File: src/rtl/addsub_nibble_sequencer.sv
// Multi-precision add/subtract sequencer: one 4-bit slice, LSB nibble first.
// Define ADDSUB_SEQ_OVF_EN to add the signed-overflow output ovf.
module addsub_nibble_sequencer #(
  parameter  int NIBBLES = 4,
  localparam int W       = 4 * NIBBLES
) (
  input  logic         clk,
  input  logic         rst_n,
  input  logic         start_valid,
  output logic         start_ready,
  input  logic [W-1:0] op_a,
  input  logic [W-1:0] op_b,
  input  logic         mode,
  output logic         res_valid,
  input  logic         res_ready,
  output logic [W-1:0] result,
  output logic         carry_out,
  output logic         busy
`ifdef ADDSUB_SEQ_OVF_EN
  ,
  output logic         ovf
`endif
);

  localparam int IDXW = (NIBBLES > 1) ? $clog2(NIBBLES) : 1;

  typedef enum logic [1:0] {
    IDLE = 2'd0,
    RUN  = 2'd1,
    DONE = 2'd2
  } state_t;

  state_t          state_q, state_d;
  logic [W-1:0]    a_q, a_d;
  logic [W-1:0]    b_q, b_d;
  logic [W-1:0]    result_q, result_d;
  logic            mode_q, mode_d;
  logic            carry_q, carry_d;
  logic            carry_out_q, carry_out_d;
  logic [IDXW-1:0] idx_q, idx_d;
  logic [3:0]      b_nib;
  logic [4:0]      sum5;
`ifdef ADDSUB_SEQ_OVF_EN
  logic            ovf_q, ovf_d;
`endif

  always_comb begin
    state_d     = state_q;
    a_d         = a_q;
    b_d         = b_q;
    result_d    = result_q;
    mode_d      = mode_q;
    carry_d     = carry_q;
    carry_out_d = carry_out_q;
    idx_d       = idx_q;
`ifdef ADDSUB_SEQ_OVF_EN
    ovf_d       = ovf_q;
`endif
    // The slice: B inverted in subtract mode, carry-in comes from the carry flop.
    b_nib = b_q[3:0] ^ {4{mode_q}};
    sum5  = {1'b0, a_q[3:0]} + {1'b0, b_nib} + {4'b0, carry_q};

    case (state_q)
      IDLE: begin
        if (start_valid) begin
          state_d = RUN;
          a_d     = op_a;
          b_d     = op_b;
          mode_d  = mode;
          carry_d = mode;
          idx_d   = '0;
        end
      end
      RUN: begin
        result_d = {sum5[3:0], result_q[W-1:4]};
        carry_d  = sum5[4];
        a_d      = a_q >> 4;
        b_d      = b_q >> 4;
        idx_d    = idx_q + IDXW'(1);
        if (idx_q == IDXW'(NIBBLES - 1)) begin
          state_d     = DONE;
          carry_out_d = sum5[4];
`ifdef ADDSUB_SEQ_OVF_EN
          // Carry into bit 3 recovered from the sum bit, compared with carry out of bit 3.
          ovf_d = (a_q[3] ^ b_nib[3] ^ sum5[3]) ^ sum5[4];
`endif
        end
      end
      DONE: begin
        if (res_ready) state_d = IDLE;
      end
      default: state_d = IDLE;
    endcase
  end

  always_ff @(posedge clk or negedge rst_n) begin
    if (!rst_n) begin
      state_q     <= IDLE;
      a_q         <= '0;
      b_q         <= '0;
      result_q    <= '0;
      mode_q      <= 1'b0;
      carry_q     <= 1'b0;
      carry_out_q <= 1'b0;
      idx_q       <= '0;
`ifdef ADDSUB_SEQ_OVF_EN
      ovf_q       <= 1'b0;
`endif
    end else begin
      state_q     <= state_d;
      a_q         <= a_d;
      b_q         <= b_d;
      result_q    <= result_d;
      mode_q      <= mode_d;
      carry_q     <= carry_d;
      carry_out_q <= carry_out_d;
      idx_q       <= idx_d;
`ifdef ADDSUB_SEQ_OVF_EN
      ovf_q       <= ovf_d;
`endif
    end
  end

  assign start_ready = (state_q == IDLE);
  assign res_valid   = (state_q == DONE);
  assign busy        = (state_q != IDLE);
  assign result      = result_q;
  assign carry_out   = carry_out_q;
`ifdef ADDSUB_SEQ_OVF_EN
  assign ovf         = ovf_q;
`endif

endmodule

File: config.mk
export PLATFORM = ihp-sg13g2
export DESIGN_NAME = addsub_nibble_sequencer
export DESIGN_NICKNAME = d
export VERILOG_FILES = /design/src/rtl/addsub_nibble_sequencer.sv
export SDC_FILE = /design/constraint.sdc
export NUM_CORES = 1
export LEC_CHECK = 0
export ABC_AREA = 0
export ABC_CLOCK_PERIOD_IN_PS = 2600
export BUFFER_PORTS_ARGS = -buffer_cell sg13g2_buf_2
export CORE_MARGIN = 35
export CORE_UTILIZATION = 59
export DETAILED_ROUTE_END_ITERATION = 16
export PLACE_DENSITY_LB_ADDON = 0.3
export SLEW_MARGIN = 20
export SYNTH_ARGS = -nofsm -noshare
export SYNTH_HDL_FRONTEND = slang
export SYNTH_SLANG_ARGS = --single-unit
File: constraint.sdc
create_clock -name clk -period 2.6 [get_ports clk]
set_input_delay 0.39 -clock clk [delete_from_list [all_inputs] [get_ports clk]]
set_output_delay 0.39 -clock clk [all_outputs]
set_load 0.05 [all_outputs]
* After elaboration in Yosys (flattened, before gate mapping)
Cells that the tools add are included.
** Word-level totals
- Register bits :: 55
- Input bits :: 37
- Logic and storage cells :: 37
** Cells by class
- Bitwise operators :: 1
- Mux-type cells :: 12
- Add/subtract/negate cells :: 3
- Reduce and logical (&&, ||, !) cells :: 7
- Equality and inequality tests :: 6
** Operators with widths (number)
- $pmux 16 s2 :: 2
- $mux 16 :: 2
- $mux 2 :: 4
- $pmux 2 s3 :: 1
- $reduce_and 2->1 :: 3
- $add 4x4->5 :: 1
- $add 5x1->5 :: 1
- $eq 2x2->1 const B :: 2
- $ne 2x2->1 const B :: 2
- $pmux 2 s2 :: 1
- $reduce_bool 2->1 :: 2
- $xor 4x4->4 :: 1
- $reduce_and 3->1 :: 1
- $add 2x1->2 const B :: 1
- $eq 2x1->1 const B :: 1
- $logic_not 2->1 :: 1
- $ne 2x1->1 const B :: 1
- $pmux 1 s2 :: 1
- $mux 1 :: 1

* Logic depth before layout (Yosys ltp)
Gate-level depths: netlist of the first run.
- Word-level depth :: 4
- Mapped depth :: 8
- Mapped depth without buffers :: 6

* Worst setup path after synthesis of the first run
OpenSTA, ideal clock, no wires.
- Path type :: reg-to-output
- From :: reg state_q[0]
- To :: out busy
- Stages on the path, launching flop included :: 3
- Required time :: 2210 ps
- Arrival time :: 897 ps
- Path slack :: 1313 ps
- Cell sequence :: dfrbpq_1 nor2_1 inv_1
** Between the ends
- Longest elaborated chain between the ends :: 1
** RTL lines
- start: declaration :: line 33 : state_t state_q, state_d;
- start signal: assignment :: line 110 : state_q <= state_d;
- $reduce_bool 2->1 :: line 126 : assign busy = (state_q != IDLE);
- end: declaration :: line 18 : output logic busy
No other way between the ends.

* Worst setup path after layout of the first run
- From :: reg state_q[0]
- To :: reg b_q[3]
** Between the ends
- Longest elaborated chain between the ends :: 3
- Elaborated cells on any way between the ends :: 6
** RTL lines
- $eq 2x1->1 / $logic_not 2->1 (equally long branches) :: line 63 : case (state_q)
- $reduce_bool 2->1 (no source line) / $ne 2x2->1 (equally long branches)
- $reduce_and 2->1 (no source line)
- end signal: assignment :: line 100 : b_q <= '0;
- end signal: assignment :: line 112 : b_q <= b_d;
- end: declaration :: line 35 : logic [W-1:0] b_q, b_d;
Parallel ways exist; a longest one is shown, timed or not.
A chain may end at the register's enable or synchronous reset.

==> key figures, run 1 <==
Global routing
  • Vias in the first global route: 2191
  • GRT Resource Usage Total: 4.92%
  • Largest net degree at the start of global routing: 9
  • Remaining global-route overflow: 0
  • First-pass GRT wire length: 14500 um
  • Initial antenna violation count: 0

Clock network
  • Worst-path clk slew: 0.05 ns
  • Post_cts resized: 0
  • Postcts setup bufs: 0
  • Number of hold buffers added after CTS: 0
  • Clk sink count: 55
  • Worst-skew pair later-pin latency: 0.23 ns
  • CTS Root Cell: buf_4
  • Clock Tree Buf Depth: 2
  • H-tree levels: 3
  • CTS tree: done
  • Cts bufs inserted: 9

Synthesis
  • Syn Nets: 321
  • Synth Register Bits: 55
  • Share of the synthesized area in the top cell type: 55.0%
  • Post-synth cell types: 24
  • Synth Instances: 284
  • Synthesized area: 0.00490 mm2
  • Synth top area cells: dfrbpq_1, o21ai_1, nand2_1
  • Synth warn: 1
  • Avg Cell Area, Syn: 17.3 um2
  • Leading area contributor after synthesis: dfrbpq_1
  • Sequential area share after synthesis: 55.0%

Worst setup path
  • Worst Path Buf+Inv: 3
  • FF-to-FF Start: state_q[0]
  • CP arrival: 1.60 ns
  • Slowest stage delay, CP: 0.34 ns
  • Crit path cell chain: nor2b_1 -> buf_2 -> buf_2 -> buf_1 -> and2_1 -> a21oi_1 -> o21ai_1
  • Startpoint types: flop
  • CP required: 2.69 ns
  • Worst r2r dst: b_q[3]
  • Worst R2R Path Depth: 7
  • Critical path type: flop to flop
  • Flop2flop setup slack: 1.09 ns
  • Most frequent CP cell: buf_2
  • Slowest CP cell: nor2b_1
  • Cell family with most CP delay: buffers and inverters
  • Crit. End Element: flop
  • Crit-path max FO: 8

Floorplanning
  • Die area: 0.0260 mm2
  • Tapcell Cnt: 0
  • Row count: 23
  • Die height: 161 um
  • Core ar.: 0.00789 mm2
  • Ports: 57
  • Starting Density: 62.1%
  • Die Width: 161 um

Layout
  • Inserted Diodes: 0
  • Layout Nets: 400
  • Area delta synth->final: 14.2%
  • Proportion of layout cells with a drive suffix above 1: 19.1%
  • Post-layout util: 71.0%

STA
  • Relative slew slack: 85.0%
  • Worst Max-Slew Pin Slew: 0.376 ns
  • Max-fanout violation count: 0
  • Final setup fails: 0
  • Upper clock frequency limit: 663 MHz
  • Min Tclk post-route: 1.51 ns
  • Setup TNS: 0 ns
  • Pins Over Slew Limit: 0
  • Final Skew: 0.00681 ns
  • Tcrit/Tclk final: 58.0%
  • Final number of hold-violating endpoints: 0
  • RSZ-0062 raised after global routing: no

Routing
  • DR vias: 2149
  • DR WL/cell: 26.0 um
  • WL final: 9400 um
  • Drt first pass iters: 4
  • # DRC: 0
  • Number of vias per cell: 5.94
  • Final ANT Viol Nets: 0
  • DRT iter0 DRCs: 68

Worst hold path
  • Hold EP: b_q[8]
  • Class of the worst hold path: flop to flop
  • Hold Path Stages: 2
  • Min-delay src: b_q[8]

Placement
  • RD Place Congestion: 0.507
  • DPL Wire Length: 7620 um
  • IO Port Bufs: 56

Power and ir drop
  • Leakage: 176 nW
  • VDD IR max: 6870 uV
  • Pwr Density: 632 mW/mm2

Outcome
  • Outcome: finished clean

Job
  • Max-Cap Viols: 0
## report_power, final
| part | internal (mW) | total [mW] | switching (mW) |
|---|---|---|---|
| registers | 1.67 | 1.85 | 0.182 |
| logic | 0.570 | 1.39 | 0.821 |
| clock network | 0.129 | 0.293 | 0.164 |
## flip-flops by register name (all words and copies together), names as in the netlist
register   count
a_q           16
b_q           16
carry_out      1
carry_q        1
idx_q          2
mode_q         1
result        16
state_q        2
## layer usage
layer,GRT usage (%),vias up,wire (um)
Metal5,0,-,0
Metal4,0,0,186
Metal3,7.73,29,4120
Metal2,12.4,955,5100
Metal1,-,1165,-
## stage by stage
| step | cell area, um2 | hold WS, ns | std cells | setup WS (ns) | power (mW) |
|---|---|---|---|---|---|
| floorplan | 4900 | 0.262 | 284 | 1.31 | 2.90 |
| global placement | 5460 | 0.270 | 352 | 1.11 | 3.21 |
| detailed placement | 5460 | 0.275 | 352 | 1.04 | 3.26 |
| CTS | 5600 | 0.288 | 362 | 1.09 | 3.56 |
| global route | 5600 | 0.294 | 362 | 0.969 | 3.74 |
| finish | 5600 | 0.283 | 362 | 1.09 | 3.54 |
## cell type report
type | instances | area [um2]
clock buffer | 9 | 131
clock inverter | 1 | 5.44
fill | 373 | 2290
inverter | 7 | 38.1
multi-input combinational | 205 | 2000
sequential | 55 | 2690
timing repair buffer | 85 | 724
## logic make-up (layout without fill, tap and decap cells)
kind of cell / Yosys count / after routing / synth area share, %
simple gates: 94 / 94 / 15.8
compound gates: 87 / 87 / 16.9
flops: 55 / 55 / 55.0
buf+inv: 24 / 102 / 4.11
mux: 15 / 15 / 5.55
xor+xnor: 9 / 9 / 2.67
## cells in the mapped netlist
library cell,instances
a22oi_1,10
a21o_1,4
nor2b_2,1
nand4_1,1
or2_1,2
a21oi_1,28
nor2b_1,3
nand2b_1,7
a221oi_1,1
inv_1,7
buf_16,1
nor3_1,2
nand2_1,43
dfrbpq_1,55
xnor2_1,7
xor2_1,2
and2_1,25
mux2_1,15
buf_1,15
o21ai_1,44
nand3_1,4
buf_2,1
and3_1,1
nor2_1,5
## worst max path at each step
stage | end | start | cells past startpoint | slack, ns
2_1_floorplan | busy | state_q[0] | 2 | 1.31
3_3_place_gp | b_q[5] | start_valid | 7 | 1.11
3_5_place_dp | b_q[6] | start_valid | 7 | 1.04
4_1_cts | b_q[3] | state_q[0] | 7 | 1.09
5_1_grt | b_q[6] | state_q[0] | 7 | 0.97
6_report | b_q[3] | state_q[0] | 7 | 1.09
## placed cells by master, fill, tap and decap left out, types with 4 or more instances in the layout
master	instances
o21ai_1	44
nand2b_1	7
a21o_1	4
nand2_1	43
xnor2_1	7
inv_1	8
buf_2	59
buf_1	26
nand3_1	4
buf_4	9
a22oi_1	10
nor2_1	5
and2_1	25
dfrbpq_1	55
a21oi_1	28
mux2_1	15
## tightest hold or removal path, stage by stage, from the launching register on
cell	delay, ns
dfrbpq_1	0.18
nand2_1	0.04
o21ai_1	0.04
No activity file was read; power rests on OpenSTA's default activity.
==> run 2: changes to the inputs <==
Settings changed: ABC_CLOCK_PERIOD_IN_PS 2600 to 1500, CORE_UTILIZATION 59 to 55.
Clock period 2.6 ns to 1.5 ns, I/O delays scaled along.
==> run 2 against run 1 <==
  * Routed wire length is 3.3% higher
  * Clock skew down 0.0042 ns
  * Combinational power up 81%
  * Global-route usage barely moved
  * Clock-buffer cell count unchanged
  * Cell count increased by 2.8%
  * Flip-flop and latch count unchanged
  * Power up 77%
  * Sequential share of layout area down 0.95 points
  * Fmax increased by 15%
  * Via count increased by 3.1%
  * Critical path type unchanged
  * Highest routed layer is now Metal5
  * Core utilization decreased by 4.1 points
==> key figures, run 2 (synthesis results as in run 1) <==
Power and ir drop
  • Sw Share: 32.9% (-0.12 points)
  • Combinational share of power: 40.4% (+1.0 points)
  • Pwr Density: 1090 mW/mm2 (+73%)
  • Switch Pwr: 2.06 mW (+76%)
  • VDD IR max: 10700 uV (+55%)
  • Flop pwr share: 51.3% (-1.0 points)
  • P_int: 4.19 mW (+77%)
  • Leakage: 210 nW (+19%)
  • Clock network power share: 8.3% (about the same)
  • Total chip power: 6.25 mW (+77%)

Global routing
  • Vias in the first global route: 2231 (+1.8%)
  • GRT Resource Usage Total: 4.94% (+0.022 points)
  • Initial antenna violation count: 0 (unchanged)
  • Remaining global-route overflow: 0 (unchanged)
  • Largest net degree at the start of global routing: 9 (unchanged)
  • First-pass GRT wire length: 14900 um (+2.8%)

STA
  • Final setup fails: 0 (unchanged)
  • RSZ-0062 raised after global routing: no
  • Final number of hold-violating endpoints: 0 (unchanged)
  • Relative slew slack: 87.3% (+2.3 points)
  • Pins Over Slew Limit: 0 (unchanged)
  • Setup TNS: 0 ns (unchanged)
  • Final Skew: 0.00262 ns (-0.00419 ns)
  • Tcrit/Tclk final: 87.6% (+30 points)
  • Worst Max-Slew Pin Slew: 0.317 ns (-0.0586 ns)
  • Upper clock frequency limit: 761 MHz (+15%)
  • Final hold slack: 0.145 ns (-0.139 ns)
  • Slack of the critical path: 0.186 ns (-0.906 ns)
  • Max-fanout violation count: 0 (unchanged)
  • Min Tclk post-route: 1.31 ns (-0.194 ns)

Routing
  • DR WL/cell: 26.1 um (+0.54%)
  • Final ANT Viol Nets: 0 (unchanged)
  • DRT iter0 DRCs: 159 (+130%)
  • Number of vias per cell: 5.96 (+0.35%)
  • Routed wl Metal4: 220 um (+18%)
  • WL final: 9710 um (+3.3%)
  • DR vias: 2216 (+3.1%)
  • Drt first pass iters: 4 (unchanged)
  • # DRC: 0 (unchanged)
  • Max Used Layer: Metal5
  • Metal3 WL post-DR: 4250 um (+3.3%)
  • Metal2 wire length: 5210 um (+2.2%)

Floorplanning
  • Die area: 0.0270 mm2 (+4.1%)
  • Tapcell Cnt: 0 (unchanged)
  • Die Width: 164 um (+2.0%)
  • Ports: 57 (unchanged)
  • Die height: 164 um (+2.0%)
  • Core ar.: 0.00853 mm2 (+8.2%)
  • Starting Density: 57.4% (-4.7 points)
  • Row count: 24 (+4.3%)

Placement
  • DPL Wire Length: 7920 um (+4.0%)
  • Dpl ws: 0.124 ns (-0.921 ns)
  • IO Port Bufs: 56 (unchanged)
  • Post-DP Area: 0.00556 mm2 (+1.8%)
  • RD Place Congestion: 0.516 (+1.7%)
  • DP Cell Count: 360 (+2.3%)

Clock network
  • Clock Tree Buf Depth: 2 (unchanged)
  • Clk sink count: 55 (unchanged)
  • CTS tree: done
  • Worst-path clk slew: 0.05 ns (about the same)
  • H-tree levels: 3 (unchanged)
  • Worst-skew pair later-pin latency: 0.23 ns (about the same)
  • CTS Root Cell: buf_4
  • Cts bufs inserted: 9 (unchanged)

Job
  • Max-Cap Viols: 0 (unchanged)

Worst setup path
  • Startpoint types: flop
  • Critical path depth in cells: 7 (unchanged)
  • CP arrival: 1.43 ns (-0.17 ns)
  • CP startpoint: mode_q
  • Slowest CP cell: dfrbpq_1
  • FF-to-FF Start: mode_q
  • Worst r2r dst: result[15]
  • Critical path type: flop to flop
  • Worst setup path endpoint: result[15]
  • Crit-path max FO: 4 (-4)
  • Worst Path Buf+Inv: 1 (-2)
  • Flop2flop setup slack: 0.19 ns (-0.91 ns)
  • CP required: 1.61 ns (-1.08 ns)
  • Crit. End Element: flop
  • Crit path cell chain: nor2b_1 -> a22oi_1 -> o21ai_1 -> buf_2 -> mux2_1 -> a21o_1 -> nand3_1
  • Slowest stage delay, CP: 0.23 ns (-0.11 ns)
  • Worst R2R Path Depth: 7 (unchanged)
  • Cell family with most CP delay: compound AO/OA/AOI/OAI gates

Layout
  • Proportion of layout cells with a drive suffix above 1: 20.2% (+1.1 points)
  • Post-layout util: 66.9% (-4.1 points)
  • Most frequent cells in the layout: buf_2, dfrbpq_1, o21ai_1
  • Fin cells: 372 (+2.8%)
  • Final instance area: 0.00571 mm2 (+2.0%)
  • Inserted Diodes: 0 (unchanged)
  • Layout Nets: 410 (+2.5%)
  • Commonest non-fill, non-tap cell in the layout: buf_2
  • Area delta synth->final: 16.5%

Outcome
  • Outcome: finished clean

Worst hold path
  • Class of the worst hold path: primary input to flop
  • Min-delay src: res_ready
==> run 2: cell types whose count changed in the layout (fill, tap and decap cells not counted), sizes merged <==
cell	before	now
buf	94	104
==> run 2: power groups by stage <==
stage / sequential [mW] / clock (mW) / combinational, mW
2_1_floorplan: 3.50 / 0 / 1.53
3_3_place_gp: 3.21 / 0 / 2.46
3_5_place_dp: 3.24 / 0 / 2.52
4_1_cts: 3.21 / 0.538 / 2.53
5_1_grt: 3.26 / 0.586 / 2.79
6_report: 3.21 / 0.520 / 2.52
==> run 2: worst min-delay path by stage <==
| stage | to | slack, ns | cells after the start |
|---|---|---|---|
| 4_1_cts | state_q[1] | 0.15 | 2 |
| 3_3_place_gp | b_q[8] | 0.27 | 2 |
| 5_1_grt | state_q[1] | 0.15 | 2 |
| 2_1_floorplan | a_q[10] | 0.26 | 2 |
| 6_report | state_q[1] | 0.14 | 2 |
| 3_5_place_dp | a_q[4] | 0.27 | 2 |
==> run 2: area by class of cell <==
class / count / area, um2
clock buffers: 9 / 131
clock inverters: 1 / 5.44
fillers: 416 / 2830
inverters: 7 / 38.1
multi-input cells: 205 / 2000
flip-flops and latches: 55 / 2690
repair buffers: 95 / 836
==> run 2: metal layers <==
metal	vias to the layer above	track usage [%]
Metal3	45	7.75
Metal5	-	0
Metal2	981	12.5
Metal4	2	0.0500
Metal1	1188	-
==> run 2: timing repair <==
item,in CTS,in global routing
setup endpoints to repair,0,2
setup buffers,0,2
hold buffers,0,0
gates resized for setup,0,0
==> run 3: changes to the inputs <==
Settings changed: CORE_ASPECT_RATIO set to 0.7.
==> run 3 against run 2 <==
  * Via count down 0.81%
  * Critical path depth unchanged
  * Combinational power down 2%
  * Critical endpoint is now carry_q
==> key figures, run 3 (synthesis results as in run 1) <==
Worst setup path
  • CP required: 1.63 ns (+0.02 ns)
  • CP startpoint: mode_q
  • Flop2flop setup slack: 0.14 ns (-0.04 ns)
  • Worst setup path endpoint: carry_q
  • CP arrival: 1.49 ns (+0.06 ns)
  • FF-to-FF Start: mode_q
  • Startpoint types: flop
  • Crit-path max FO: 8 (+4)
  • Crit. End Element: flop
  • Critical path type: flop to flop
  • Worst r2r dst: carry_q
  • Worst R2R Path Depth: 7 (unchanged)

Clock network
  • Number of hold buffers added after CTS: 0 (unchanged)
  • Clk sink count: 55 (unchanged)
  • Post_cts resized: 0 (unchanged)
  • Worst-skew pair later-pin latency: 0.24 ns (about the same)
  • Worst-path clk slew: 0.05 ns (about the same)
  • CTS Root Cell: buf_4
  • H-tree levels: 3 (unchanged)
  • Clock Tree Buf Depth: 2 (unchanged)
  • Postcts setup bufs: 0 (unchanged)
  • Cts bufs inserted: 9 (unchanged)
  • CTS tree: done

Floorplanning
  • Tapcell Cnt: 0 (unchanged)
  • Starting Density: 57.7% (+0.29 points)
  • Die height: 149 um (-9.4%)
  • Die Width: 183 um (+11%)
  • Ports: 57 (unchanged)
  • Row count: 20 (-17%)
  • Die area: 0.0272 mm2 (+0.78%)
  • Core ar.: 0.00849 mm2 (-0.51%)

Routing
  • Drt first pass iters: 4 (unchanged)
  • DRT iter0 DRCs: 80 (-50%)
  • DR vias: 2198 (-0.81%)
  • DR WL/cell: 26.9 um (+3.1%)
  • Final ANT Viol Nets: 0 (unchanged)
  • WL final: 9940 um (+2.3%)
  • Number of vias per cell: 5.96 (about the same)
  • # DRC: 0 (unchanged)

Layout
  • Most frequent cells in the layout: buf_2, dfrbpq_1, o21ai_1
  • Fill count: 416 (unchanged)
  • Post-layout util: 66.5% (-0.36 points)
  • Proportion of layout cells with a drive suffix above 1: 19.0% (-1.2 points)
  • Layout Nets: 407 (-0.73%)
  • Commonest non-fill, non-tap cell in the layout: buf_2
  • Register area: 0.00269 mm2 (unchanged)
  • Inserted Diodes: 0 (unchanged)
  • Area delta synth->final: 15.3%
  • Area of the multi-input gates: 0.00200 mm2 (unchanged)

STA
  • Final Skew: 0.00602 ns (+0.00340 ns)
  • Relative slew slack: 86.2% (-1.2 points)
  • Upper clock frequency limit: 736 MHz (-3.2%)
  • Final number of hold-violating endpoints: 0 (unchanged)
  • Min Tclk post-route: 1.36 ns (+0.0439 ns)
  • Setup TNS: 0 ns (unchanged)
  • Worst Max-Slew Pin Slew: 0.346 ns (+0.0290 ns)
  • Tcrit/Tclk final: 90.5% (+2.9 points)
  • RSZ-0062 raised after global routing: no
  • Final setup fails: 0 (unchanged)
  • Max-fanout violation count: 0 (unchanged)
  • Pins Over Slew Limit: 0 (unchanged)
  • Slack of the critical path: 0.142 ns (-0.0439 ns)

Placement
  • Dpl ws: 0.153 ns (+0.0293 ns)
  • DPL Wire Length: 7860 um (-0.78%)
  • RD Place Congestion: 0.510 (-1.2%)
  • IO Port Bufs: 56 (unchanged)

Outcome
  • Outcome: finished clean

Power and ir drop
  • Pwr Density: 1100 mW/mm2 (+0.51%)
  • Clock network power share: 8.6% (+0.3 points)
  • Flop pwr share: 51.6% (+0.3 points)
  • Combinational share of power: 39.8% (-0.6 points)
  • Switch Pwr: 2.08 mW (+1.2%)
  • VDD IR max: 26600 uV (+150%)
  • Sw Share: 33.5% (+0.57 points)
  • P_int: 4.14 mW (-1.4%)
  • Leakage: 211 nW (+0.86%)

Global routing
  • Remaining global-route overflow: 0 (unchanged)
  • First-pass GRT wire length: 15400 um (+3.3%)
  • Largest net degree at the start of global routing: 9 (unchanged)
  • Vias in the first global route: 2365 (+6.0%)
  • Initial antenna violation count: 0 (unchanged)
  • GRT Resource Usage Total: 4.95% (+0.011 points)

Worst hold path
  • Class of the worst hold path: primary input to flop

Job
  • Max-Cap Viols: 0 (unchanged)
==> run 3: cell types whose count changed in the layout (fill, tap and decap cells not counted) <==
cell / delta
buf_1: +2
buf_2: -3
buf_8: -2
==> run 3: area by class of cell <==
cell class                      instances  share of cell area [%]
Sequential cell                        55                    47.7
Clock buffer                            9                    2.31
Timing Repair Buffer                   92                    13.7
Multi-Input combinational cell        205                    35.5
Clock inverter                          1                  0.0963
Inverter                                7                   0.674
==> run 3: power by group through the flow <==
| stage | logic (mW) | registers (mW) | clock network, mW |
|---|---|---|---|
| floorplan | 1.53 | 3.50 | 0 |
| global placement | 2.42 | 3.21 | 0 |
| detailed placement | 2.48 | 3.24 | 0 |
| CTS | 2.50 | 3.21 | 0.536 |
| global route | 2.72 | 3.26 | 0.591 |
| finish | 2.47 | 3.21 | 0.535 |
==> run 3: worst max-delay path, stage by stage, from the launching register on <==
cell and delay [ns]:
dfrbpq_1 0.23, buf_1 0.18, xor2_1 0.14, a21oi_1 0.07, o21ai_1 0.15, o21ai_1 0.12
a221oi_1 0.21, a21o_1 0.15
==> run 3: through the flow <==
| stage | total power [mW] | area, um2 | instances | hold WS [ns] |
|---|---|---|---|---|
| after CTS | 6.25 | 5650 | 369 | 0.125 |
| after floorplan | 5.03 | 4900 | 284 | 0.262 |
| final | 6.22 | 5650 | 369 | 0.132 |
| after global placement | 5.63 | 5510 | 359 | 0.271 |
| after global routing | 6.57 | 5650 | 369 | 0.116 |
| after detailed placement | 5.72 | 5510 | 359 | 0.277 |
==> run 3: worst min path at each step <==
stage	endpoint	cells after the start	slack, ns	from
after global routing	state_q[1]	2	0.12	res_ready
after CTS	state_q[1]	2	0.12	res_ready
after global placement	b_q[10]	2	0.27	b_q[10]
after floorplan	a_q[10]	2	0.26	a_q[10]
final	state_q[1]	2	0.13	res_ready
after detailed placement	a_q[9]	2	0.28	a_q[9]
==> run 3: metal layers <==
layer	up-vias	track usage, %	routed length [um]
Metal5	-	0	0
Metal4	0	0	82
Metal3	20	8.44	4620
Metal2	995	11.7	5240
Metal1	1183	-	-
